This run uses the ASAP7 PDK with modified .lib files. The gates' delay, capacitance and power values were changed, so the results differ from those of the original ASAP7. The other PDK files (.lef, .gds, wire RC) are unchanged.

--- config.mk ---
export PLATFORM = asap7
export DESIGN_NAME = time_surface_scan_ctrl
export DESIGN_NICKNAME = d
export VERILOG_FILES = /design/src/rtl/time_surface_scan_ctrl.sv
export SDC_FILE = /design/constraint.sdc
export NUM_CORES = 1
export LEC_CHECK = 0
export ABC_AREA = 1
export ABC_CLOCK_PERIOD_IN_PS = 200
export BC_NLDM_LIB_FILES = /design/modified/asap7sc7p5t_AO_RVT_FF_nldm_211120.lib /design/modified/asap7sc7p5t_INVBUF_RVT_FF_nldm_220122.lib /design/modified/asap7sc7p5t_OA_RVT_FF_nldm_211120.lib /design/modified/asap7sc7p5t_SIMPLE_RVT_FF_nldm_211120.lib /design/modified/asap7sc7p5t_SEQ_RVT_FF_nldm_220123.lib
export BUFFER_PORTS_ARGS = -buffer_cell BUFx2_ASAP7_75t_R
export CAP_MARGIN = 40
export CORE_AREA = 1 1 20.5 20.7
export CORNER = BC
export CTS_CLUSTER_SIZE = 10
export DETAILED_ROUTE_END_ITERATION = 8
export DIE_AREA = 0 0 21.5 21.7
export GPL_ROUTABILITY_DRIVEN = 0
export PLACE_DENSITY_LB_ADDON = 0.12
export SYNTH_ARGS = -nofsm -noshare
export SYNTH_HDL_FRONTEND = slang
export SYNTH_SLANG_ARGS = --single-unit
export TNS_END_PERCENT = 100
--- constraint.sdc ---
# times in ps, capacitances in fF
create_clock -name clk -period 200 [get_ports clk]
set_input_delay 40 -clock clk [delete_from_list [all_inputs] [get_ports clk]]
set_output_delay 40 -clock clk [all_outputs]
set_load 1 [all_outputs]
--- src/rtl/time_surface_scan_ctrl.sv ---
`default_nettype none
// +--------------------------------------------------------------------------+
// | time_surface_scan_ctrl: sweeps the 16x16 time-surface read port and      |
// | streams (addr,value) with credit backpressure; optional TS_SCAN_ZERO_SKIP_EN |
// | Revision: 1.0                                                            |
// +--------------------------------------------------------------------------+
module time_surface_scan_ctrl #(
  parameter int ADDR_BITS     = 8,
  parameter int VALUE_BITS    = 8,
  parameter int TS_BITS       = 16,
  parameter int RD_LATENCY    = 2,
  parameter int FIFO_DEPTH    = 4,
  parameter int ACTIVE_THRESH = 16,
  parameter int AUTO_PERIOD   = 0
) (
  input  logic                  clk,
  input  logic                  rst_n,
  input  logic                  start,
  input  logic [TS_BITS-1:0]    t_now,
  output logic [TS_BITS-1:0]    scan_t_now,
  output logic                  mem_read_enable,
  output logic [ADDR_BITS-1:0]  mem_read_addr,
  input  logic [VALUE_BITS-1:0] mem_read_value,
  output logic                  out_valid,
  input  logic                  out_ready,
  output logic [ADDR_BITS-1:0]  out_addr,
  output logic [VALUE_BITS-1:0] out_value,
  output logic                  busy,
  output logic                  frame_done,
  output logic [15:0]           frame_sum,
  output logic [8:0]            active_count,
  output logic [7:0]            overrun_count
);

  localparam int c_PW = $clog2(FIFO_DEPTH);
  localparam int c_CW = c_PW + 1;
  localparam logic [c_CW:0]        c_DEPTH     = (c_CW + 1)'(FIFO_DEPTH);
  localparam logic [ADDR_BITS-1:0] c_LAST_ADDR = '1;
  localparam logic [ADDR_BITS:0]   c_CELLS     = {1'b1, {ADDR_BITS{1'b0}}};
  localparam logic [VALUE_BITS-1:0] c_THRESH   = VALUE_BITS'(ACTIVE_THRESH);

  typedef enum logic [1:0] {
    S_IDLE  = 2'd0,
    S_ISSUE = 2'd1,
    S_DRAIN = 2'd2,
    S_DONE  = 2'd3
  } state_t;

  state_t r_state, w_state_nxt;

  logic                  w_auto_tick, w_trig, w_accept, w_issue, w_credit, w_enter_done;
  logic [ADDR_BITS-1:0]  r_issue_idx;
  logic [TS_BITS-1:0]    r_scan_t;
  logic [RD_LATENCY-1:0] r_pipe_v;
  logic [ADDR_BITS-1:0]  r_pipe_a [RD_LATENCY];
  logic                  w_cap, w_in_v, w_push, w_pop, w_deq, w_empty;
  logic [ADDR_BITS-1:0]  w_cap_addr;
  logic [c_CW-1:0]       r_inflight, r_fcnt, w_fcnt_nxt;
  logic [c_PW-1:0]       r_wp, r_rp;
  logic [ADDR_BITS-1:0]  r_fa [FIFO_DEPTH];
  logic [VALUE_BITS-1:0] r_fv [FIFO_DEPTH];
  logic [15:0]           r_sum, w_sum_nxt, r_frame_sum;
  logic [8:0]            r_act, w_act_nxt, r_active;
  logic [ADDR_BITS:0]    r_ret, w_ret_nxt;
  logic [7:0]            r_overrun;

  generate
    if (AUTO_PERIOD != 0) begin : g_auto
      localparam int c_AW = $clog2(AUTO_PERIOD + 1);
      localparam logic [c_AW-1:0] c_AMAX = c_AW'(AUTO_PERIOD - 1);
      logic [c_AW-1:0] r_auto_cnt;
      always_ff @(posedge clk or negedge rst_n) begin
        if (!rst_n)                     r_auto_cnt <= '0;
        else if (r_auto_cnt == c_AMAX)  r_auto_cnt <= '0;
        else                            r_auto_cnt <= r_auto_cnt + 1'b1;
      end
      assign w_auto_tick = (r_auto_cnt == c_AMAX);
    end else begin : g_no_auto
      assign w_auto_tick = 1'b0;
    end
  endgenerate

  assign w_trig     = start | w_auto_tick;
  assign w_accept   = w_trig && (r_state == S_IDLE);
  assign w_credit   = ({1'b0, r_fcnt} + {1'b0, r_inflight}) < c_DEPTH;
  assign w_cap      = r_pipe_v[RD_LATENCY-1];
  assign w_cap_addr = r_pipe_a[RD_LATENCY-1];

`ifdef TS_SCAN_ZERO_SKIP_EN
  assign w_in_v = w_cap && (mem_read_value != '0);
`else
  assign w_in_v = w_cap;
`endif

  // Empty FIFO bypasses the returning value straight to the stream; a stalled bypass is pushed.
  assign w_empty    = (r_fcnt == '0);
  assign out_valid  = !w_empty || w_in_v;
  assign out_addr   = !w_empty ? r_fa[r_rp] : (w_in_v ? w_cap_addr : '0);
  assign out_value  = !w_empty ? r_fv[r_rp] : (w_in_v ? mem_read_value : '0);
  assign w_pop      = out_valid && out_ready;
  assign w_push     = w_in_v && !(w_empty && out_ready);
  assign w_deq      = w_pop && !w_empty;
  assign w_fcnt_nxt = r_fcnt + c_CW'(w_push) - c_CW'(w_deq);

  assign w_sum_nxt  = w_cap ? r_sum + 16'(mem_read_value) : r_sum;
  assign w_act_nxt  = (w_cap && (mem_read_value >= c_THRESH)) ? r_act + 9'd1 : r_act;
  assign w_ret_nxt  = w_cap ? r_ret + 1'b1 : r_ret;

  always_comb begin
    w_state_nxt = r_state;
    w_issue     = 1'b0;
    case (r_state)
      S_IDLE:  if (w_trig) w_state_nxt = S_ISSUE;
      S_ISSUE: if (w_credit) begin
        w_issue = 1'b1;
        if (r_issue_idx == c_LAST_ADDR) w_state_nxt = S_DRAIN;
      end
      S_DRAIN: if ((w_ret_nxt == c_CELLS) && (w_fcnt_nxt == '0)) w_state_nxt = S_DONE;
      default: w_state_nxt = S_IDLE;
    endcase
  end

  assign w_enter_done = (r_state == S_DRAIN) && (w_state_nxt == S_DONE);

  always_ff @(posedge clk or negedge rst_n) begin
    if (!rst_n) begin
      r_state     <= S_IDLE;
      r_issue_idx <= '0;
      r_scan_t    <= '0;
      r_pipe_v    <= '0;
      for (int i = 0; i < RD_LATENCY; i++) r_pipe_a[i] <= '0;
      r_inflight  <= '0;
      r_fcnt      <= '0;
      r_wp        <= '0;
      r_rp        <= '0;
      r_sum       <= '0;
      r_act       <= '0;
      r_ret       <= '0;
      r_frame_sum <= '0;
      r_active    <= '0;
      r_overrun   <= '0;
    end else begin
      r_state    <= w_state_nxt;
      r_pipe_v   <= RD_LATENCY'({r_pipe_v, w_issue});
      r_pipe_a[0] <= r_issue_idx;
      for (int i = 1; i < RD_LATENCY; i++) r_pipe_a[i] <= r_pipe_a[i-1];
      r_inflight <= r_inflight + c_CW'(w_issue) - c_CW'(w_cap);
      r_fcnt     <= w_fcnt_nxt;
      if (w_push) r_wp <= r_wp + 1'b1;
      if (w_deq)  r_rp <= r_rp + 1'b1;
      if (w_accept) begin
        r_scan_t    <= t_now;
        r_issue_idx <= '0;
        r_sum       <= '0;
        r_act       <= '0;
        r_ret       <= '0;
      end else begin
        if (w_issue) r_issue_idx <= r_issue_idx + 1'b1;
        r_sum <= w_sum_nxt;
        r_act <= w_act_nxt;
        r_ret <= w_ret_nxt;
      end
      if (w_enter_done) begin
        r_frame_sum <= w_sum_nxt;
        r_active    <= w_act_nxt;
      end
      if (w_trig && (r_state != S_IDLE) && (r_overrun != 8'hFF))
        r_overrun <= r_overrun + 8'd1;
    end
  end

  always_ff @(posedge clk) begin
    if (w_push) begin
      r_fa[r_wp] <= w_cap_addr;
      r_fv[r_wp] <= mem_read_value;
    end
  end

  assign scan_t_now      = r_scan_t;
  assign mem_read_addr   = r_issue_idx;
  assign mem_read_enable = r_pipe_v[0];
  assign busy            = (r_state != S_IDLE);
  assign frame_done      = (r_state == S_DONE);
  assign frame_sum       = r_frame_sum;
  assign active_count    = r_active;
  assign overrun_count   = r_overrun;

endmodule
`default_nettype wire

--- asap7_excerpts/config.mk ---
# From asap7/config.mk (excerpt)
# A value set with ?= is a default, which the design's own settings replace.
export DONT_USE_CELLS          = *x1p*_ASAP7* *xp*_ASAP7*
export DONT_USE_CELLS          += SDF* ICG*
export IO_PLACER_H             ?= M4
export IO_PLACER_V             ?= M5
export PLACE_DENSITY ?= 0.60
export MIN_ROUTING_LAYER       ?= M2
export MIN_CLK_ROUTING_LAYER   ?= M4
export MAX_ROUTING_LAYER       ?= M7
--- asap7_excerpts/tech.lef ---
# From asap7/lef/asap7_tech_1x_201209.lef (excerpt)
LAYER M2
  TYPE ROUTING ;
  DIRECTION HORIZONTAL ;
  WIDTH 0.018 ;
  PITCH 0.045 0.036 ;
END M2
LAYER M3
  TYPE ROUTING ;
  DIRECTION VERTICAL ;
  PITCH 0.036 ;
  WIDTH 0.018 ;
END M3
LAYER M4
  TYPE ROUTING ;
  DIRECTION HORIZONTAL ;
  PITCH 0.048 ;
  WIDTH 0.024 ;
END M4
LAYER M5
  TYPE ROUTING ;
  DIRECTION VERTICAL ;
  PITCH 0.048 ;
  WIDTH 0.024 ;
END M5
LAYER M6
  TYPE ROUTING ;
  DIRECTION HORIZONTAL ;
  PITCH 0.064 ;
  WIDTH 0.032 ;
END M6
LAYER M7
  TYPE ROUTING ;
  DIRECTION VERTICAL ;
  PITCH 0.064 ;
  WIDTH 0.032 ;
  TYPE ROUTING ;
  DIRECTION VERTICAL ;
END M7
# From asap7/lef/asap7sc7p5t_28_R_1x_220121a.lef (excerpt)
SITE asap7sc7p5t
  CLASS CORE ;
  SIZE 0.054 BY 0.270 ;
END asap7sc7p5t
--- asap7_excerpts/setRC.tcl ---
# From asap7/setRC.tcl (excerpt)
# Resistance in kohm and capacitance in fF, per um of wire. Final timing uses extracted values instead.
set_layer_rc -layer M2 -resistance 4.62311E-02 -capacitance 1.84542E-01
set_layer_rc -layer M3 -resistance 3.63251E-02 -capacitance 1.53955E-01
set_layer_rc -layer M4 -resistance 2.03083E-02 -capacitance 1.89434E-01
set_layer_rc -layer M5 -resistance 1.93005E-02 -capacitance 1.71593E-01
set_layer_rc -layer M6 -resistance 1.18619E-02 -capacitance 1.76146E-01
set_layer_rc -layer M7 -resistance 1.25311E-02 -capacitance 1.47030E-01
set_wire_rc -signal -resistance 3.23151E-02 -capacitance 1.73323E-01
set_wire_rc -clock -resistance 5.13971E-02 -capacitance 1.44549E-01
--- asap7_excerpts/modified/cells.lib ---
/* Modified .lib (not the original ASAP7 values) */
/* Excerpt of the modified library that the flow read. It holds, for a selection of cell families,
   the type with the most instances after synthesis (run 1). It also covers part of the worst setup
   path after layout (run 1). Some of that path's arcs have their delay table, with only the index
   points near the path's slews and loads. Of an arc's conditions, only those that set its delay on
   the path are kept. Further tables are examples, with their first few index points only. Units and
   nominal conditions, the same in each file, are given once. Other cells, attributes and tables are
   omitted. */
/* /design/modified/asap7sc7p5t_AO_RVT_FF_nldm_211120.lib (modified) */
library (asap7sc7p5t_AO_RVT_FF_nldm_211120) {
  delay_model : table_lookup;
  capacitive_load_unit (1,ff);
  leakage_power_unit : "1pW";
  time_unit : "1ps";
  voltage_unit : "1V";
  input_threshold_pct_fall : 50;
  input_threshold_pct_rise : 50;
  nom_voltage : 0.77;
  output_threshold_pct_fall : 50;
  output_threshold_pct_rise : 50;
  slew_lower_threshold_pct_fall : 10;
  slew_lower_threshold_pct_rise : 10;
  slew_upper_threshold_pct_fall : 90;
  slew_upper_threshold_pct_rise : 90;
  lu_table_template (delay_template_7x7_x1) {
    variable_1 : input_net_transition;
    variable_2 : total_output_net_capacitance;
  }
  power_lut_template (power_template_7x7_x1) {
    variable_1 : input_transition_time;
    variable_2 : total_output_net_capacitance;
  }
  cell (AO21x1_ASAP7_75t_R) {
    area : 0.08748;
    leakage_power () {
      value : 145.167;
    }
    pin (Y) {
      direction : output;
      function : "(A1 * A2) + (B)";
      internal_power () {
        related_pin : "B";
        when : "(!A1 * !A2)";
        rise_power (power_template_7x7_x1) {
          index_1 ("5, 10, 20");
          index_2 ("0.72, 1.44, 2.88");
          values ( \
            "0.114598, 0.119989, 0.124665", \
            "0.109095, 0.113532, 0.118371", \
            "0.105874, 0.109895, 0.115006" \
          );
        }
      }
    }
    pin (A1) {
      direction : input;
      capacitance : 0.539407;
    }
    pin (A2) {
      direction : input;
      capacitance : 0.551731;
    }
    pin (B) {
      direction : input;
      capacitance : 0.551983;
    }
  }
  cell (AOI21x1_ASAP7_75t_R) {
    area : 0.11664;
    pin (Y) {
      direction : output;
      function : "(!A1 * !B) + (!A2 * !B)";
      timing () {
        related_pin : "B";
        timing_sense : negative_unate;
        timing_type : combinational;
        when : "(A1 * !A2)";
        cell_rise (delay_template_7x7_x1) {
          index_1 ("10, 20");
          index_2 ("0.36, 0.72, 1.44");
          values ( \
            "4.58852, 5.15542, 6.24868", \
            "5.76663, 6.52325, 7.89718" \
          );
        }
      }
    }
    pin (A1) {
      direction : input;
      capacitance : 1.07862;
    }
    pin (A2) {
      direction : input;
      capacitance : 0.9481;
    }
    pin (B) {
      direction : input;
      capacitance : 1.08021;
    }
  }
}
/* /design/modified/asap7sc7p5t_INVBUF_RVT_FF_nldm_220122.lib (modified) */
library (asap7sc7p5t_INVBUF_RVT_FF_nldm_211120) {
  lu_table_template (delay_template_7x7_x1) {
    variable_1 : input_net_transition;
    variable_2 : total_output_net_capacitance;
  }
  cell (BUFx2_ASAP7_75t_R) {
    area : 0.0729;
    leakage_power () {
      value : 121.77;
    }
    pin (Y) {
      direction : output;
      function : "A";
    }
    pin (A) {
      direction : input;
      capacitance : 0.68091;
    }
  }
  cell (BUFx6f_ASAP7_75t_R) {
    area : 0.1458;
    pin (Y) {
      direction : output;
      function : "A";
      timing () {
        related_pin : "A";
        timing_sense : positive_unate;
        timing_type : combinational;
        cell_rise (delay_template_7x7_x1) {
          index_1 ("20, 40");
          index_2 ("11.52, 23.04");
          values ( \
            "13.1503, 16.7313", \
            "15.5226, 19.1023" \
          );
        }
      }
    }
    pin (A) {
      direction : input;
      capacitance : 1.57313;
    }
  }
  cell (INVx1_ASAP7_75t_R) {
    area : 0.04374;
    leakage_power () {
      value : 46.315;
    }
    pin (Y) {
      direction : output;
      function : "!A";
      timing () {
        related_pin : "A";
        timing_sense : negative_unate;
        timing_type : combinational;
        cell_rise (delay_template_7x7_x1) {
          index_1 ("5, 10, 20, 40");
          index_2 ("0.72, 1.44");
          values ( \
            "3.24328, 4.47649", \
            "4.16623, 5.52662", \
            "5.47239, 7.2794", \
            "7.29704, 9.69331" \
          );
        }
      }
    }
    pin (A) {
      direction : input;
      capacitance : 0.758925;
    }
  }
}
/* /design/modified/asap7sc7p5t_OA_RVT_FF_nldm_211120.lib (modified) */
library (asap7sc7p5t_OA_RVT_FF_nldm_211120) {
  lu_table_template (delay_template_7x7_x1) {
    variable_1 : input_net_transition;
    variable_2 : total_output_net_capacitance;
  }
  cell (OAI21x1_ASAP7_75t_R) {
    area : 0.11664;
    leakage_power () {
      value : 149.267;
    }
    pin (Y) {
      direction : output;
      function : "(!A1 * !A2) + (!B)";
      timing () {
        related_pin : "A2";
        timing_sense : negative_unate;
        timing_type : combinational;
        cell_fall (delay_template_7x7_x1) {
          index_1 ("5, 10");
          index_2 ("2.88, 5.76");
          values ( \
            "7.26963, 11.2408", \
            "7.9686, 11.9571" \
          );
        }
      }
    }
    pin (A1) {
      direction : input;
      capacitance : 1.02854;
    }
    pin (A2) {
      direction : input;
      capacitance : 0.895504;
    }
    pin (B) {
      direction : input;
      capacitance : 1.14448;
    }
  }
}
/* /design/modified/asap7sc7p5t_SIMPLE_RVT_FF_nldm_211120.lib (modified) */
library (asap7sc7p5t_SIMPLE_RVT_FF_nldm_250407) {
  lu_table_template (delay_template_7x7) {
    variable_1 : input_net_transition;
    variable_2 : total_output_net_capacitance;
  }
  power_lut_template (power_template_7x7) {
    variable_1 : input_transition_time;
    variable_2 : total_output_net_capacitance;
  }
  cell (AND3x1_ASAP7_75t_R) {
    area : 0.08748;
    cell_leakage_power : 103.817;
    leakage_power () {
      value : 103.817;
    }
    pin (Y) {
      direction : output;
      function : "(A * B * C)";
    }
    pin (A) {
      direction : input;
      capacitance : 0.764387;
    }
    pin (B) {
      direction : input;
      capacitance : 0.716563;
    }
    pin (C) {
      direction : input;
      capacitance : 0.755138;
    }
  }
  cell (AND4x1_ASAP7_75t_R) {
    area : 0.10206;
    pin (Y) {
      direction : output;
      function : "(A * B * C * D)";
      timing () {
        related_pin : "B";
        timing_sense : positive_unate;
        timing_type : combinational;
        cell_rise (delay_template_7x7) {
          index_1 ("5, 10");
          index_2 ("0.72, 1.44");
          values ( \
            "12.4044, 14.1693", \
            "12.9613, 14.7217" \
          );
        }
      }
    }
    pin (A) {
      direction : input;
      capacitance : 0.76938;
    }
    pin (B) {
      direction : input;
      capacitance : 0.718215;
    }
    pin (C) {
      direction : input;
      capacitance : 0.71617;
    }
    pin (D) {
      direction : input;
      capacitance : 0.737166;
    }
  }
  cell (FAx1_ASAP7_75t_R) {
    area : 0.20412;
    cell_leakage_power : 225.417;
    leakage_power () {
      value : 225.417;
    }
    pin (CON) {
      direction : output;
      function : "(!A * !B) + (!A * !CI) + (!B * !CI)";
    }
    pin (SN) {
      direction : output;
      function : "(A * B * !CI) + (A * !B * CI) + (!A * B * CI) + (!A * !B * !CI)";
      timing () {
        related_pin : "A";
        timing_sense : positive_unate;
        timing_type : combinational;
        when : "(B * !CI)";
        cell_fall (delay_template_7x7) {
          index_1 ("10, 20");
          index_2 ("1.44, 2.88, 5.76");
          values ( \
            "22.0183, 32.6122, 53.6552", \
            "23.4342, 34.0647, 55.1283" \
          );
        }
      }
    }
    pin (A) {
      direction : input;
      capacitance : 1.79809;
    }
    pin (B) {
      direction : input;
      capacitance : 1.97294;
    }
    pin (CI) {
      direction : input;
      capacitance : 1.45314;
    }
  }
  cell (NAND2x1_ASAP7_75t_R) {
    area : 0.08748;
    cell_leakage_power : 172.334;
    leakage_power () {
      value : 172.334;
    }
    pin (Y) {
      direction : output;
      function : "(!A) + (!B)";
      timing () {
        related_pin : "B";
        timing_sense : negative_unate;
        timing_type : combinational;
        cell_fall (delay_template_7x7) {
          index_1 ("5, 10");
          index_2 ("0.72, 1.44, 2.88");
          values ( \
            "4.57166, 5.94868, 8.61011", \
            "5.59314, 7.24216, 9.95976" \
          );
        }
      }
    }
    pin (A) {
      direction : input;
      capacitance : 0.906343;
    }
    pin (B) {
      direction : input;
      capacitance : 0.907662;
    }
  }
  cell (NOR2x1_ASAP7_75t_R) {
    area : 0.08748;
    cell_leakage_power : 91.2871;
    leakage_power () {
      value : 91.2871;
    }
    pin (Y) {
      direction : output;
      function : "(!A * !B)";
      timing () {
        related_pin : "A";
        timing_sense : negative_unate;
        timing_type : combinational;
        cell_rise (delay_template_7x7) {
          index_1 ("5, 10");
          index_2 ("0.72, 1.44");
          values ( \
            "6.10934, 7.81028", \
            "7.20671, 8.96194" \
          );
        }
      }
      internal_power () {
        related_pin : "B";
        rise_power (power_template_7x7) {
          index_1 ("5, 10");
          index_2 ("0.72, 1.44");
          values ( \
            "0.635227, 0.649907", \
            "0.618905, 0.631079" \
          );
        }
      }
    }
    pin (A) {
      direction : input;
      capacitance : 1.04586;
    }
    pin (B) {
      direction : input;
      capacitance : 1.06002;
    }
  }
  cell (OR3x1_ASAP7_75t_R) {
    area : 0.08748;
    cell_leakage_power : 141.973;
    leakage_power () {
      value : 141.973;
    }
    pin (Y) {
      direction : output;
      function : "(A) + (B) + (C)";
      timing () {
        related_pin : "A";
        timing_sense : positive_unate;
        timing_type : combinational;
        cell_rise (delay_template_7x7) {
          index_1 ("5, 10, 20");
          index_2 ("0.72, 1.44, 2.88");
          values ( \
            "6.89002, 8.32561, 11.0164", \
            "7.86062, 9.29803, 11.994", \
            "9.18638, 10.6445, 13.3774" \
          );
        }
      }
    }
    pin (A) {
      direction : input;
      capacitance : 0.666769;
    }
    pin (B) {
      direction : input;
      capacitance : 0.625451;
    }
    pin (C) {
      direction : input;
      capacitance : 0.659193;
    }
  }
  cell (TIEHIx1_ASAP7_75t_R) {
    area : 0.04374;
    cell_leakage_power : 2.2486;
    leakage_power () {
      value : 2.2486;
    }
    pin (H) {
      direction : output;
      function : "1";
    }
  }
  cell (XOR2x2_ASAP7_75t_R) {
    area : 0.16038;
    cell_leakage_power : 320.172;
    leakage_power () {
      value : 320.172;
    }
    pin (Y) {
      direction : output;
      function : "(A * !B) + (!A * B)";
      timing () {
        related_pin : "A";
        timing_sense : non_unate;
        timing_type : combinational;
        cell_rise (delay_template_7x7) {
          index_1 ("5, 10, 20");
          index_2 ("1.44, 2.88");
          values ( \
            "17.8379, 19.8343", \
            "18.971, 20.9705", \
            "20.9416, 22.9428" \
          );
        }
      }
    }
    pin (A) {
      direction : input;
      capacitance : 1.11533;
    }
    pin (B) {
      direction : input;
      capacitance : 1.21155;
    }
  }
}
/* /design/modified/asap7sc7p5t_SEQ_RVT_FF_nldm_220123.lib (modified) */
library (asap7sc7p5t_SEQ_RVT_FF_nldm_220123) {
  lu_table_template (delay_template_7x7) {
    variable_1 : input_net_transition;
    variable_2 : total_output_net_capacitance;
  }
  power_lut_template (passive_power_template_7x1) {
    variable_1 : input_transition_time;
  }
  cell (DFFASRHQNx1_ASAP7_75t_R) {
    area : 0.37908;
    leakage_power () {
      value : 446.17;
    }
    pin (QN) {
      direction : output;
      function : "IQN";
      timing () {
        related_pin : "CLK";
        timing_sense : non_unate;
        timing_type : rising_edge;
        cell_fall (delay_template_7x7) {
          index_1 ("5, 10");
          index_2 ("1.44, 2.88, 5.76");
          values ( \
            "22.2424, 25.7161, 31.0144", \
            "23.0878, 26.562, 31.8587" \
          );
        }
      }
    }
    pin (CLK) {
      direction : input;
      capacitance : 0.402522;
      internal_power () {
        when : "(!D * !RESETN * !SETN * !QN)";
        rise_power (passive_power_template_7x1) {
          index_1 ("5, 10, 20");
          values ( \
            "0.52182, 0.51427, 0.506956" \
          );
        }
      }
    }
    pin (D) {
      direction : input;
      capacitance : 0.498743;
    }
    pin (RESETN) {
      direction : input;
      capacitance : 0.642327;
    }
    pin (SETN) {
      direction : input;
      capacitance : 0.931568;
    }
    ff (IQN,IQNN) {
      clear : "!SETN";
      clocked_on : "CLK";
      next_state : "!D";
      preset : "!RESETN";
    }
  }
}
# results with the modified .lib
Cells and area after synthesis (run 1), for the excerpt's cell types
Cells by type: INVx1 (count 148, area 6.474 um^2); AO21x1 (count 131, area 11.460 um^2); DFFASRHQNx1 (count 121, area 45.869 um^2); NOR2x1 (count 103, area 9.010 um^2); AOI21x1 (count 101, area 11.781 um^2); AND3x1 (count 47, area 4.112 um^2); BUFx2 (count 38, area 2.770 um^2); NAND2x1 (count 34, area 2.974 um^2); XOR2x2 (count 29, area 4.651 um^2); OAI21x1 (count 10, area 1.166 um^2); AND4x1 (count 8, area 0.816 um^2); FAx1 (count 4, area 0.816 um^2); OR3x1 (count 2, area 0.175 um^2); TIEHIx1 (count 1, area 0.044 um^2); types not in the excerpt (26) (count 185, area 32.368 um^2); all cells (count 962, area 134.486 um^2).

Worst setup path after layout (run 1), arc by arc
Loads are pin plus wire capacitance. Wire resistance can move a delay away from a plain table lookup.

Path type: register to register. Launch clock arrival: 44.5 ps.

Arc by arc: DFFASRHQNx1 (timing arc CLK->QN, edge in and out rise->fall, input wire delay 0.0 ps, input transition 8.4 ps, output load 5.07 fF, arc delay 30.2 ps, arrival at the output 74.6 ps); AND3x4 (timing arc A->Y, edge in and out fall->fall, input wire delay 0.3 ps, input transition 21.7 ps, output load 8.48 fF, arc delay 15.8 ps, arrival at the output 90.7 ps); INVx4 (timing arc A->Y, edge in and out fall->rise, input wire delay 1.2 ps, input transition 11.1 ps, output load 14.53 fF, arc delay 8.4 ps, arrival at the output 100.3 ps); AND3x2 (timing arc A->Y, edge in and out rise->rise, input wire delay 0.5 ps, input transition 16.6 ps, output load 3.14 fF, arc delay 15.8 ps, arrival at the output 116.6 ps); OAI21x1 (timing arc A2->Y, edge in and out rise->fall, input wire delay 0.5 ps, input transition 9.9 ps, output load 3.56 fF, arc delay 8.8 ps, arrival at the output 126.0 ps); FAx1 (timing arc A->SN, edge in and out fall->fall, input wire delay 0.2 ps, input transition 14.2 ps, output load 1.50 fF, arc delay 22.9 ps, arrival at the output 149.0 ps); INVx1 (timing arc A->Y, edge in and out fall->rise, input wire delay 0.1 ps, input transition 19.9 ps, output load 0.79 fF, arc delay 5.6 ps, arrival at the output 154.8 ps); AND4x1 (timing arc B->Y, edge in and out rise->rise, input wire delay 0.0 ps, input transition 6.5 ps, output load 0.99 fF, arc delay 13.2 ps, arrival at the output 168.0 ps); NAND2x1 (timing arc B->Y, edge in and out rise->fall, input wire delay 0.1 ps, input transition 7.4 ps, output load 1.07 fF, arc delay 5.8 ps, arrival at the output 173.9 ps); AOI211x1 (timing arc C->Y, edge in and out fall->rise, input wire delay 0.1 ps, input transition 7.3 ps, output load 1.48 fF, arc delay 6.9 ps, arrival at the output 180.9 ps); AND2x4 (timing arc A->Y, edge in and out rise->rise, input wire delay 0.1 ps, input transition 11.3 ps, output load 14.97 fF, arc delay 12.4 ps, arrival at the output 193.5 ps); BUFx6f (timing arc A->Y, edge in and out rise->rise, input wire delay 4.6 ps, input transition 22.4 ps, output load 12.41 fF, arc delay 13.1 ps, arrival at the output 211.1 ps); AOI21x1 (timing arc A2->Y, edge in and out rise->fall, input wire delay 2.1 ps, input transition 12.8 ps, output load 1.16 fF, arc delay 4.7 ps, arrival at the output 217.9 ps); AOI21x1 (timing arc B->Y, edge in and out fall->rise, input wire delay 0.1 ps, input transition 10.1 ps, output load 0.63 fF, arc delay 5.0 ps, arrival at the output 223.0 ps).

Data arrival time: 223.1 ps. Required time: 233.3 ps. Path slack: 10.2 ps.

# results with the modified .lib
==> results of run 1 <==
==> per-stage QoR <==
step	std cells	hold slack, ps	setup WS (ps)
final	1331	6.93	10.2
after global routing	1331	4.40	0.822
after CTS	1329	3.88	3.40
after detailed placement	1297	16.7	15.3
after global placement	1297	16.6	18.1
after floorplan	1082	16.6	31.0
==> where the power goes <==
| group | internal (mW) | leakage (nW) | switching [mW] |
|---|---|---|---|
| registers | 3.32 | 54.2 | 0.372 |
| logic | 1.98 | 91.0 | 1.49 |
| clock network | 1.26 | 7.57 | 0.525 |
==> layout make-up <==
cell class              instances  area (um2)
clock buffers                  24        5.06
clock inverters                 8       0.714
fillers                      1983         223
inverters                     153        6.81
multi-input cells             574        59.0
flip-flops and latches        185        64.5
well taps                     144        4.20
tie cells                     121        5.29
repair buffers                122        9.39
==> sequential cells by signal, summed over array words and instances (netlist names) <==
register / flops
r_fa: 32
r_fv: 32
frame_sum: 16
r_sum: 16
scan_t_now: 16
active_count: 9
r_act: 9
r_ret: 9
mem_read_addr: 8
overrun_count: 8
r_pipe_a: 8
w_cap_addr: 8
r_fcnt: 3
r_inflight: 3
r_pipe_v: 2
r_rp: 2
r_state: 2
r_wp: 2
==> timing repair <==
item | in CTS | in global routing
setup buffers | 0 | 2
setup endpoints to repair | 0 | 8
resized for setup | 0 | 1
==> metal layers <==
metal / up-vias / track usage (%) / wire length, um
M7: - / 0 / 0
M6: 0 / 0 / 0
M5: 0 / 1.51 / 54
M4: 61 / 2.76 / 170
M3: 274 / 13.6 / 1280
M2: 4832 / 16.2 / 1130
M1: 3371 / - / -
==> Yosys cell counts (10+ instances only) <==
cell / instances
AO22x1: 15
AOI21x1: 101
AND2x2: 45
NOR2x1: 103
AO21x1: 131
XOR2x2: 29
BUFx2: 38
DFFASRHQNx1: 121
INVx1: 148
NAND2x1: 34
OAI21x1: 10
OA21x2: 10
DFFHQNx1: 64
AND3x1: 47
==> worst max-delay path, delay by kind of cell (launching register included) <==
family | cells | cell delay [ps]
DFF | 1 | 30
adders and majority gates | 1 | 23
AOI/OAI and AO/OA | 4 | 25
buffers and inverters | 3 | 27
and+or+nand+nor | 5 | 63
==> logic make-up (layout without fill, tap and decap cells) <==
group                    count (synthesis)  count (layout)  synth area share (%)
XOR/XNOR                                36              36                  4.31
AND/OR/NAND/NOR                        253             253                  17.0
buffers and inverters                  202             307                  8.11
adder cells (fa/ha/maj)                  4               4                 0.607
AO/OA/AOI/OAI                          281             281                  21.9
flip-flops                             185             185                  48.0
other                                    1             121                0.0325
==> worst max-delay path by stage <==
stage,end,depth (start not counted)
detailed placement,frame_sum[5],13
global placement,active_count[6],13
CTS,out_addr[6],7
finish,frame_sum[5],13
floorplan,active_count[3],13
global route,frame_sum[1],13
==> flow_summary.yaml, run 1 <==
worst_setup_path:
  worstPathRequired_ps: 233
  cp_cell_sequence: "AND3x4, INVx4, AND3x2, OAI21x1, FAx1, INVx1, AND4x1, NAND2x1, AOI211x1, AND2x4, BUFx6f, AOI21x1, AOI21x1"
  start_kind: "flop"
  cp_slowest_cell: "DFFASRHQNx1"
  cpPeakStageDelay_ps: 30
  cp-startpoint: "r_fcnt[1]"
  criticalPathCategory: "reg -> reg"
  worstReg2RegStart: "r_fcnt[1]"
  r2r_end: "frame_sum[5]"
  ff2ff_path_depth: 13
  reg2reg_slack_ps: 10
  worst_setup_path_end_kind: "flop"
  cp_max_fo: 18
  cpMostUsedCell: "AOI21x1"
  cp_data_arrival_time_ps: 223
clock_network:
  insertion_delay_ps: 45
  cts_hold_buf: 0
  htree_levels: 4
  cts_buffer_depth: 2
  numClockSinks: 185
  root_buffer: "BUFx4"
  cts_tree: "built"
  clk_pin_slew_ps: 9
  cts_made_buffers: 17
sta:
  setup_viol: 0
  fin_crit_ps: 190
  fin_worst_skew_ps: 4.85
  tightest_slew_ps: 75.0
  finalMaxSlewViolations: 0
  maxSlewHeadroom_pct: 76.6
  rsz0062_at_grt: "no"
  finalCritPeriodShare_pct: 94.9
  hold_violations: 0
  fmax_ghz: 5.27
  tns_ps: 0
yosys:
  synth_warnings: 1
  syn_area_per_cell_um2: 0.140
  yosys_most_used_dff: "DFFASRHQNx1"
  netlist_instances: 962
  synthTopCellsByArea: "DFFASRHQNx1 (34%), DFFHQNx1 (14%), AOI21x1 (8.8%)"
  ys_seq_elements: 185
  synth_top_area_cell: "DFFASRHQNx1"
  netlist_area_um2: 134
  synth_top_area_share_pct: 34.1
  ys_seq_area_share_pct: 48.0
  synth_cell_types: 40
  async_reset_ff_share_pct: 65.4
cells_and_area:
  antenna_cells: 0
  final_nets: 1206
  final_common_cell: "INVx1"
  layout-drive-gt1-share_pct: 22.2
  finish.instance_area_um2: 155
  final_cell_mix: "INVx1 (147), AO21x1 (131), DFFASRHQNx1 (121), TIEHIx1 (121), BUFx2 (104)"
  syn2layout_area_growth_pct: 15.3
  final_core_util_pct: 41.0
floorplanning:
  design.die.area_um2: 467
  start_util_pct: 35.6
  io_pins: 105
  num_rows: 72
  fp.dieH_um: 21.7
  coreArea_um2: 378
  dieWidth_um: 21.5
routing:
  final_antenna_net_count: 0
  drt-pass1-iter-count: 3
  totalWireLength_um: 2630
  drt_iter0_drc: 196
  vias: 8538
  wl_per_cell_um: 1.98
  viasPerCell: 6.41
  drc: 0
placed_design:
  dpl-instance-area_um2: 149
  io_buffer_count: 104
  dp_hpwl_um: 1810
grt:
  grt_start_max_net_pins: 46
  overflow: 0
  grt_pass1_vias: 7833
  grt_pass1_wl_um: 4110
  grt_usage_pct: 6.95
power_and_ir_drop:
  vdd_drop_max_uv: 12000
  p_leak_nw: 153
  power_density_nw_per_um2: 57800
  power_mw: 8.95
flow_run:
  cap_violations: 0
hold_path:
  hold_class: "in -> async"
outcome:
  status: "completed"
(Power assumes the default switching activity.)
==> run 2: changes to the inputs <==
--- a/config.mk
+++ b/config.mk
@@ -6,15 +6,15 @@
 export NUM_CORES = 1
 export LEC_CHECK = 0
 export ABC_AREA = 1
-export ABC_CLOCK_PERIOD_IN_PS = 200
+export ABC_CLOCK_PERIOD_IN_PS = 170
 export BC_NLDM_LIB_FILES = /design/modified/asap7sc7p5t_AO_RVT_FF_nldm_211120.lib /design/modified/asap7sc7p5t_INVBUF_RVT_FF_nldm_220122.lib /design/modified/asap7sc7p5t_OA_RVT_FF_nldm_211120.lib /design/modified/asap7sc7p5t_SIMPLE_RVT_FF_nldm_211120.lib /design/modified/asap7sc7p5t_SEQ_RVT_FF_nldm_220123.lib
 export BUFFER_PORTS_ARGS = -buffer_cell BUFx2_ASAP7_75t_R
 export CAP_MARGIN = 40
-export CORE_AREA = 1 1 20.5 20.7
+export CORE_AREA = 2 2 21.5 21.7
 export CORNER = BC
 export CTS_CLUSTER_SIZE = 10
 export DETAILED_ROUTE_END_ITERATION = 8
-export DIE_AREA = 0 0 21.5 21.7
+export DIE_AREA = 0 0 23.5 23.7
 export GPL_ROUTABILITY_DRIVEN = 0
 export PLACE_DENSITY_LB_ADDON = 0.12
 export SYNTH_ARGS = -nofsm -noshare
==> constraint.sdc (replaced) <==
# times in ps, capacitances in fF
create_clock -name clk -period 170 [get_ports clk]
set_input_delay 34 -clock clk [delete_from_list [all_inputs] [get_ports clk]]
set_output_delay 34 -clock clk [all_outputs]
set_load 1 [all_outputs]
# results with the modified .lib
==> run 2 against run 1 <==
  * The flow now finishes with violations (negative setup slack)
  * Highest routed layer unchanged
  * Critical endpoint is now out_value[5]
  * Register-to-register slack lost 9 ps
  * Global-route usage shrank 0.83 points
  * Critical path depth shrank 5
  * Routed wire length grew 5.9%
  * Clock-buffer cell count is the same
  * Largest power group is now combinational logic
==> flow_summary.yaml, run 2 (same netlist as run 1, synthesis figures left out) <==
cells_and_area:
  top_regs: "r_fa x32, r_fv x32"
  final_core_util_pct: 42.2
  final_cell_mix: "INVx1 (147), AO21x1 (131), DFFASRHQNx1 (121), TIEHIx1 (121), NOR2x1 (103)"
  syn2layout_area_growth_pct: 18.7
  antenna_cells: 0
  final_nets: 1250
  layout-drive-gt1-share_pct: 25.7
  final_common_cell: "INVx1"
  final_cells: 1375
  finish.instance_area_um2: 160
clock_network:
  clk_pin_slew_ps: 9
  cts_made_buffers: 17
  cts_tree: "built"
  cts_buffer_depth: 2
  root_buffer: "BUFx4"
  insertion_delay_ps: 44
  htree_levels: 4
  numClockSinks: 185
floorplanning:
  fp.dieH_um: 23.7
  dieWidth_um: 23.5
  coreArea_um2: 378
  design.die.area_um2: 557
  start_util_pct: 35.6
  io_pins: 105
  num_rows: 72
worst_setup_path:
  worstPathRequired_ps: 136
  cp_max_fo: 7
  cp_data_arrival_time_ps: 137
  worstReg2RegStart: "r_fcnt[1]"
  worst_setup_path_end_kind: "output pin"
  reg2reg_slack_ps: 1
  r2r_end: "active_count[5]"
  criticalPathCategory: "reg -> out"
  crit_path_end: "out_value[5]"
  start_kind: "flop"
  cp-startpoint: "r_rp[1]"
  ff2ff_path_depth: 14
sta:
  maxSlewHeadroom_pct: 78.0
  tightest_slew_ps: 70.3
  setup_viol: 14
  finalCritPeriodShare_pct: 101
  fmax_ghz: 5.85
  setup_slack_ps: -0.969
  hold_violations: 0
  fin_crit_ps: 171
  rsz0062_at_grt: "yes"
  tns_ps: -8.08
  holdWs_ps: 3.36
  fin_worst_skew_ps: 3.71
  finalMaxSlewViolations: 0
grt:
  overflow: 0
  grt_usage_pct: 6.12
  grt_pass1_vias: 8046
  grt_pass1_wl_um: 4380
  grt_start_max_net_pins: 43
outcome:
  violations: "negative setup slack"
  status: "finished with violations"
flow_run:
  cap_violations: 0
power_and_ir_drop:
  p_leak_nw: 160
  power_density_nw_per_um2: 67400
  vdd_drop_max_uv: 16900
routing:
  drc: 0
  dr_wl_m3_um: 1340
  wl_per_cell_um: 2.03
  final_antenna_net_count: 0
  wl_m4_um: 184
  drt_iter0_drc: 167
  totalWireLength_um: 2790
  vias: 8682
  drt-pass1-iter-count: 6
  wl_m2_um: 1200
  viasPerCell: 6.31
hold_path:
  hold_class: "in -> reg"
  hold_depth: 3
placed_design:
  dpl-instance-area_um2: 151
  dp_hpwl_um: 1970
  placed_cells: 1316
  io_buffer_count: 104
==> run 2: changes by cell type in the layout (fill, tap and decap cells not counted), sizes merged <==
cell  before  now
AND2      48   51
BUF      146  187
==> run 2: worst min path at each step <==
stage / startpoint / to / slack (ps)
finish: t_now[9] / scan_t_now[9] / 3
global route: t_now[9] / scan_t_now[9] / 0.03
CTS: t_now[5] / scan_t_now[5] / 0.3
detailed placement: r_pipe_a[9] / w_cap_addr[1] / 17
global placement: r_pipe_a[15] / w_cap_addr[7] / 17
floorplan: r_pipe_a[8] / w_cap_addr[0] / 17
==> run 2: final cells by class <==
class                      instances  area [um2]
clock inverter                     8       0.554
sequential                       185        64.5
timing repair buffer             163        13.8
inverter                         153        6.82
multi-input combinational        577        59.8
clock buffer                      24        4.58
tie                              121        5.29
tap                              144        4.20
fill                            1976         218
==> run 2: metal layers <==
metal  vias to the layer above  track usage (%)  part of all wire [%]
M7                           -                0                     0
M6                           0                0                     0
M5                           0             1.38                   2.3
M4                          65             2.50                   6.6
M3                         287             12.1                    48
M2                        4867             13.8                    43
M1                        3463                -                     -
==> run 2: power by group <==
part | internal, mW | switching, mW | total, mW
Sequential | 3.91 | 0.425 | 4.34
Combinational | 2.70 | 1.85 | 4.54
Clock | 1.31 | 0.567 | 1.87
==> run 2: repair_timing <==
| item | 4_1_cts | 5_1_grt |
|---|---|---|
| hold endpoints to repair | 22 | 4 |
| pin swaps | 5 | 10 |
| setup buffers | 4 | 5 |
| setup endpoints to repair | 41 | 39 |
| hold buffers | 7 | 4 |
| gates cloned | 5 | 2 |
| gates resized for setup | 46 | 9 |
==> run 2: critical path: stages (launching register included) <==
cell         delay [ps]
DFFASRHQNx1          28
INVx3                 8
BUFx6f               10
AO21x1                8
AO21x1                8
AND2x2                8
INVx1                 3
AO22x1                9
BUFx3                 8
==> run 2: stage by stage <==
stage | power, mW | setup WS [ps]
3_3_place_gp | 8.64 | 4.99
6_report | 10.8 | -0.969
3_5_place_dp | 8.65 | 2.00
2_1_floorplan | 7.81 | 1.01
4_1_cts | 10.8 | -4.68
5_1_grt | 11.1 | -9.18
==> run 3: changes to the inputs <==
--- a/config.mk
+++ b/config.mk
@@ -10,11 +10,11 @@
 export BC_NLDM_LIB_FILES = /design/modified/asap7sc7p5t_AO_RVT_FF_nldm_211120.lib /design/modified/asap7sc7p5t_INVBUF_RVT_FF_nldm_220122.lib /design/modified/asap7sc7p5t_OA_RVT_FF_nldm_211120.lib /design/modified/asap7sc7p5t_SIMPLE_RVT_FF_nldm_211120.lib /design/modified/asap7sc7p5t_SEQ_RVT_FF_nldm_220123.lib
 export BUFFER_PORTS_ARGS = -buffer_cell BUFx2_ASAP7_75t_R
 export CAP_MARGIN = 40
-export CORE_AREA = 2 2 21.5 21.7
+export CORE_AREA = 2 2 20.6 22.6
 export CORNER = BC
 export CTS_CLUSTER_SIZE = 10
 export DETAILED_ROUTE_END_ITERATION = 8
-export DIE_AREA = 0 0 23.5 23.7
+export DIE_AREA = 0 0 22.6 24.6
 export GPL_ROUTABILITY_DRIVEN = 0
 export PLACE_DENSITY_LB_ADDON = 0.12
 export SYNTH_ARGS = -nofsm -noshare
# results with the modified .lib
==> run 3 against run 2 <==
  * The run now ends clean
  * Final area about the same
  * Critical endpoint is now out_addr[1]
  * Largest cell class unchanged
  * Worst setup slack better by 1.0 ps
  * Die area down 0.18%
  * Sequential power hardly changed
==> flow_summary.yaml, run 3 (same netlist as run 1, synthesis figures left out) <==
cells_and_area:
  final_nets: 1241
  finish.instance_area_um2: 160
  final_common_cell: "INVx1"
  layout-drive-gt1-share_pct: 24.8
  fillerInstances: 1992
  final_cell_mix: "INVx1 (146), AO21x1 (131), DFFASRHQNx1 (121), TIEHIx1 (121), NOR2x1 (103)"
  top_regs: "r_fa x32, r_fv x32"
  antenna_cells: 0
  syn2layout_area_growth_pct: 18.6
sta:
  fin_crit_ps: 170
  holdWs_ps: 3.45
  fin_worst_skew_ps: 3.94
  fmax_ghz: 5.88
  rsz0062_at_grt: "yes"
  maxSlewHeadroom_pct: 76.4
  hold_violations: 0
  tightest_slew_ps: 75.6
  tns_ps: 0
  setup_viol: 0
  finalCritPeriodShare_pct: 100
  finalMaxSlewViolations: 0
power_and_ir_drop:
  power_density_nw_per_um2: 67800
  p_leak_nw: 160
  power_mw: 10.8
  vdd_drop_max_uv: 16400
grt:
  grt_pass1_wl_um: 4400
  overflow: 0
  grt_usage_pct: 6.21
  grt_start_max_net_pins: 33
  grt_pass1_vias: 8185
routing:
  vias: 8660
  viasPerCell: 6.31
  drc: 0
  drt-pass1-iter-count: 4
  wl_per_cell_um: 2.04
  totalWireLength_um: 2790
  drt_iter0_drc: 188
  final_antenna_net_count: 0
floorplanning:
  start_util_pct: 35.9
  fp.dieH_um: 24.6
  design.die.area_um2: 556
  dieWidth_um: 22.6
  coreArea_um2: 375
  num_rows: 75
  io_pins: 105
clock_network:
  htree_levels: 4
  cts_tree: "built"
  clk_pin_slew_ps: 10
  numClockSinks: 185
  insertion_delay_ps: 44
  cts_buffer_depth: 2
  cts_made_buffers: 17
  root_buffer: "BUFx4"
hold_path:
  hp-start: "t_now[3]"
  hold_class: "in -> reg"
placed_design:
  dp_hpwl_um: 1990
  dpl-instance-area_um2: 151
  io_buffer_count: 104
worst_setup_path:
  start_kind: "flop"
  criticalPathCategory: "reg -> out"
  worst_setup_path_end_kind: "output pin"
  worstPathRequired_ps: 136
  reg2reg_slack_ps: 3
  worstReg2RegStart: "r_fcnt[2]"
  cp_max_fo: 7
  cp-startpoint: "r_rp[0]"
  cp_data_arrival_time_ps: 136
flow_run:
  cap_violations: 0
outcome:
  status: "completed"
run 3: cell types whose count changed in the layout (fill, tap and decap cells not counted), sizes merged:
cell,previous run,this run
BUF,187,178
run 3: path summary, 6_finish.rpt:
check                      cells past startpoint              to
hold reg to reg                                1   w_cap_addr[1]
min in group asynchronous                      1    frame_sum[0]
max in group asynchronous                      2  scan_t_now[15]
setup reg to reg                              13    frame_sum[0]
hold / removal                                 3   scan_t_now[3]
setup / recovery                               8     out_addr[1]
run 3: layout make-up:
type | count | area, um2 | share of cell area (%)
clock buffers | 24 | 4.75 | 2.98
clock inverters | 8 | 0.583 | 0.366
inverters | 153 | 6.82 | 4.28
multi-input cells | 577 | 59.7 | 37.5
flip-flops and latches | 185 | 64.5 | 40.4
well taps | 150 | 4.37 | 2.74
tie cells | 121 | 5.29 | 3.32
repair buffers | 154 | 13.4 | 8.42
run 3: repair_timing:
| action | in CTS | in global routing |
|---|---|---|
| pin swaps | 17 | 11 |
| gates resized for setup | 33 | 22 |
| setup buffers | 4 | 6 |
| hold buffers | 0 | 1 |
| gates cloned | 3 | 5 |
| endpoints found under the hold margin | 0 | 1 |
| setup endpoints to repair | 16 | 42 |
run 3: power breakdown:
group	internal [mW]	switching (mW)
clock	1.38	0.575
sequential	3.91	0.423
combinational	2.67	1.84
total	7.97	2.84
run 3: through the flow:
| stage | instances | util (%) | setup WS, ps |
|---|---|---|---|
| final | 1372 | 42.5 | 0.0503 |
| after global routing | 1372 | 42.5 | -7.08 |
| after CTS | 1360 | 42.0 | -3.73 |
| after detailed placement | 1321 | 40.3 | 3.16 |
| after global placement | 1321 | 40.3 | 4.86 |
| after floorplan | 1082 | - | 1.01 |
run 3: worst max-delay path: stages (launching register included):
cell,delay (ps)
DFFASRHQNx1,27
INVx2,9
BUFx6f,11
AO21x1,9
AO21x1,8
AND2x2,8
INVx1,3
AO22x1,9
BUFx3,8
run 3: metal layers:
metal  global-route usage (%)  wire [um]  vias up
M5                       1.61         64        0
M3                       12.3       1370      281
M2                       14.0       1170     4856
M7                          0          0        -
M4                       2.42        187       80
M1                          -          -     3443
M6                          0          0        0
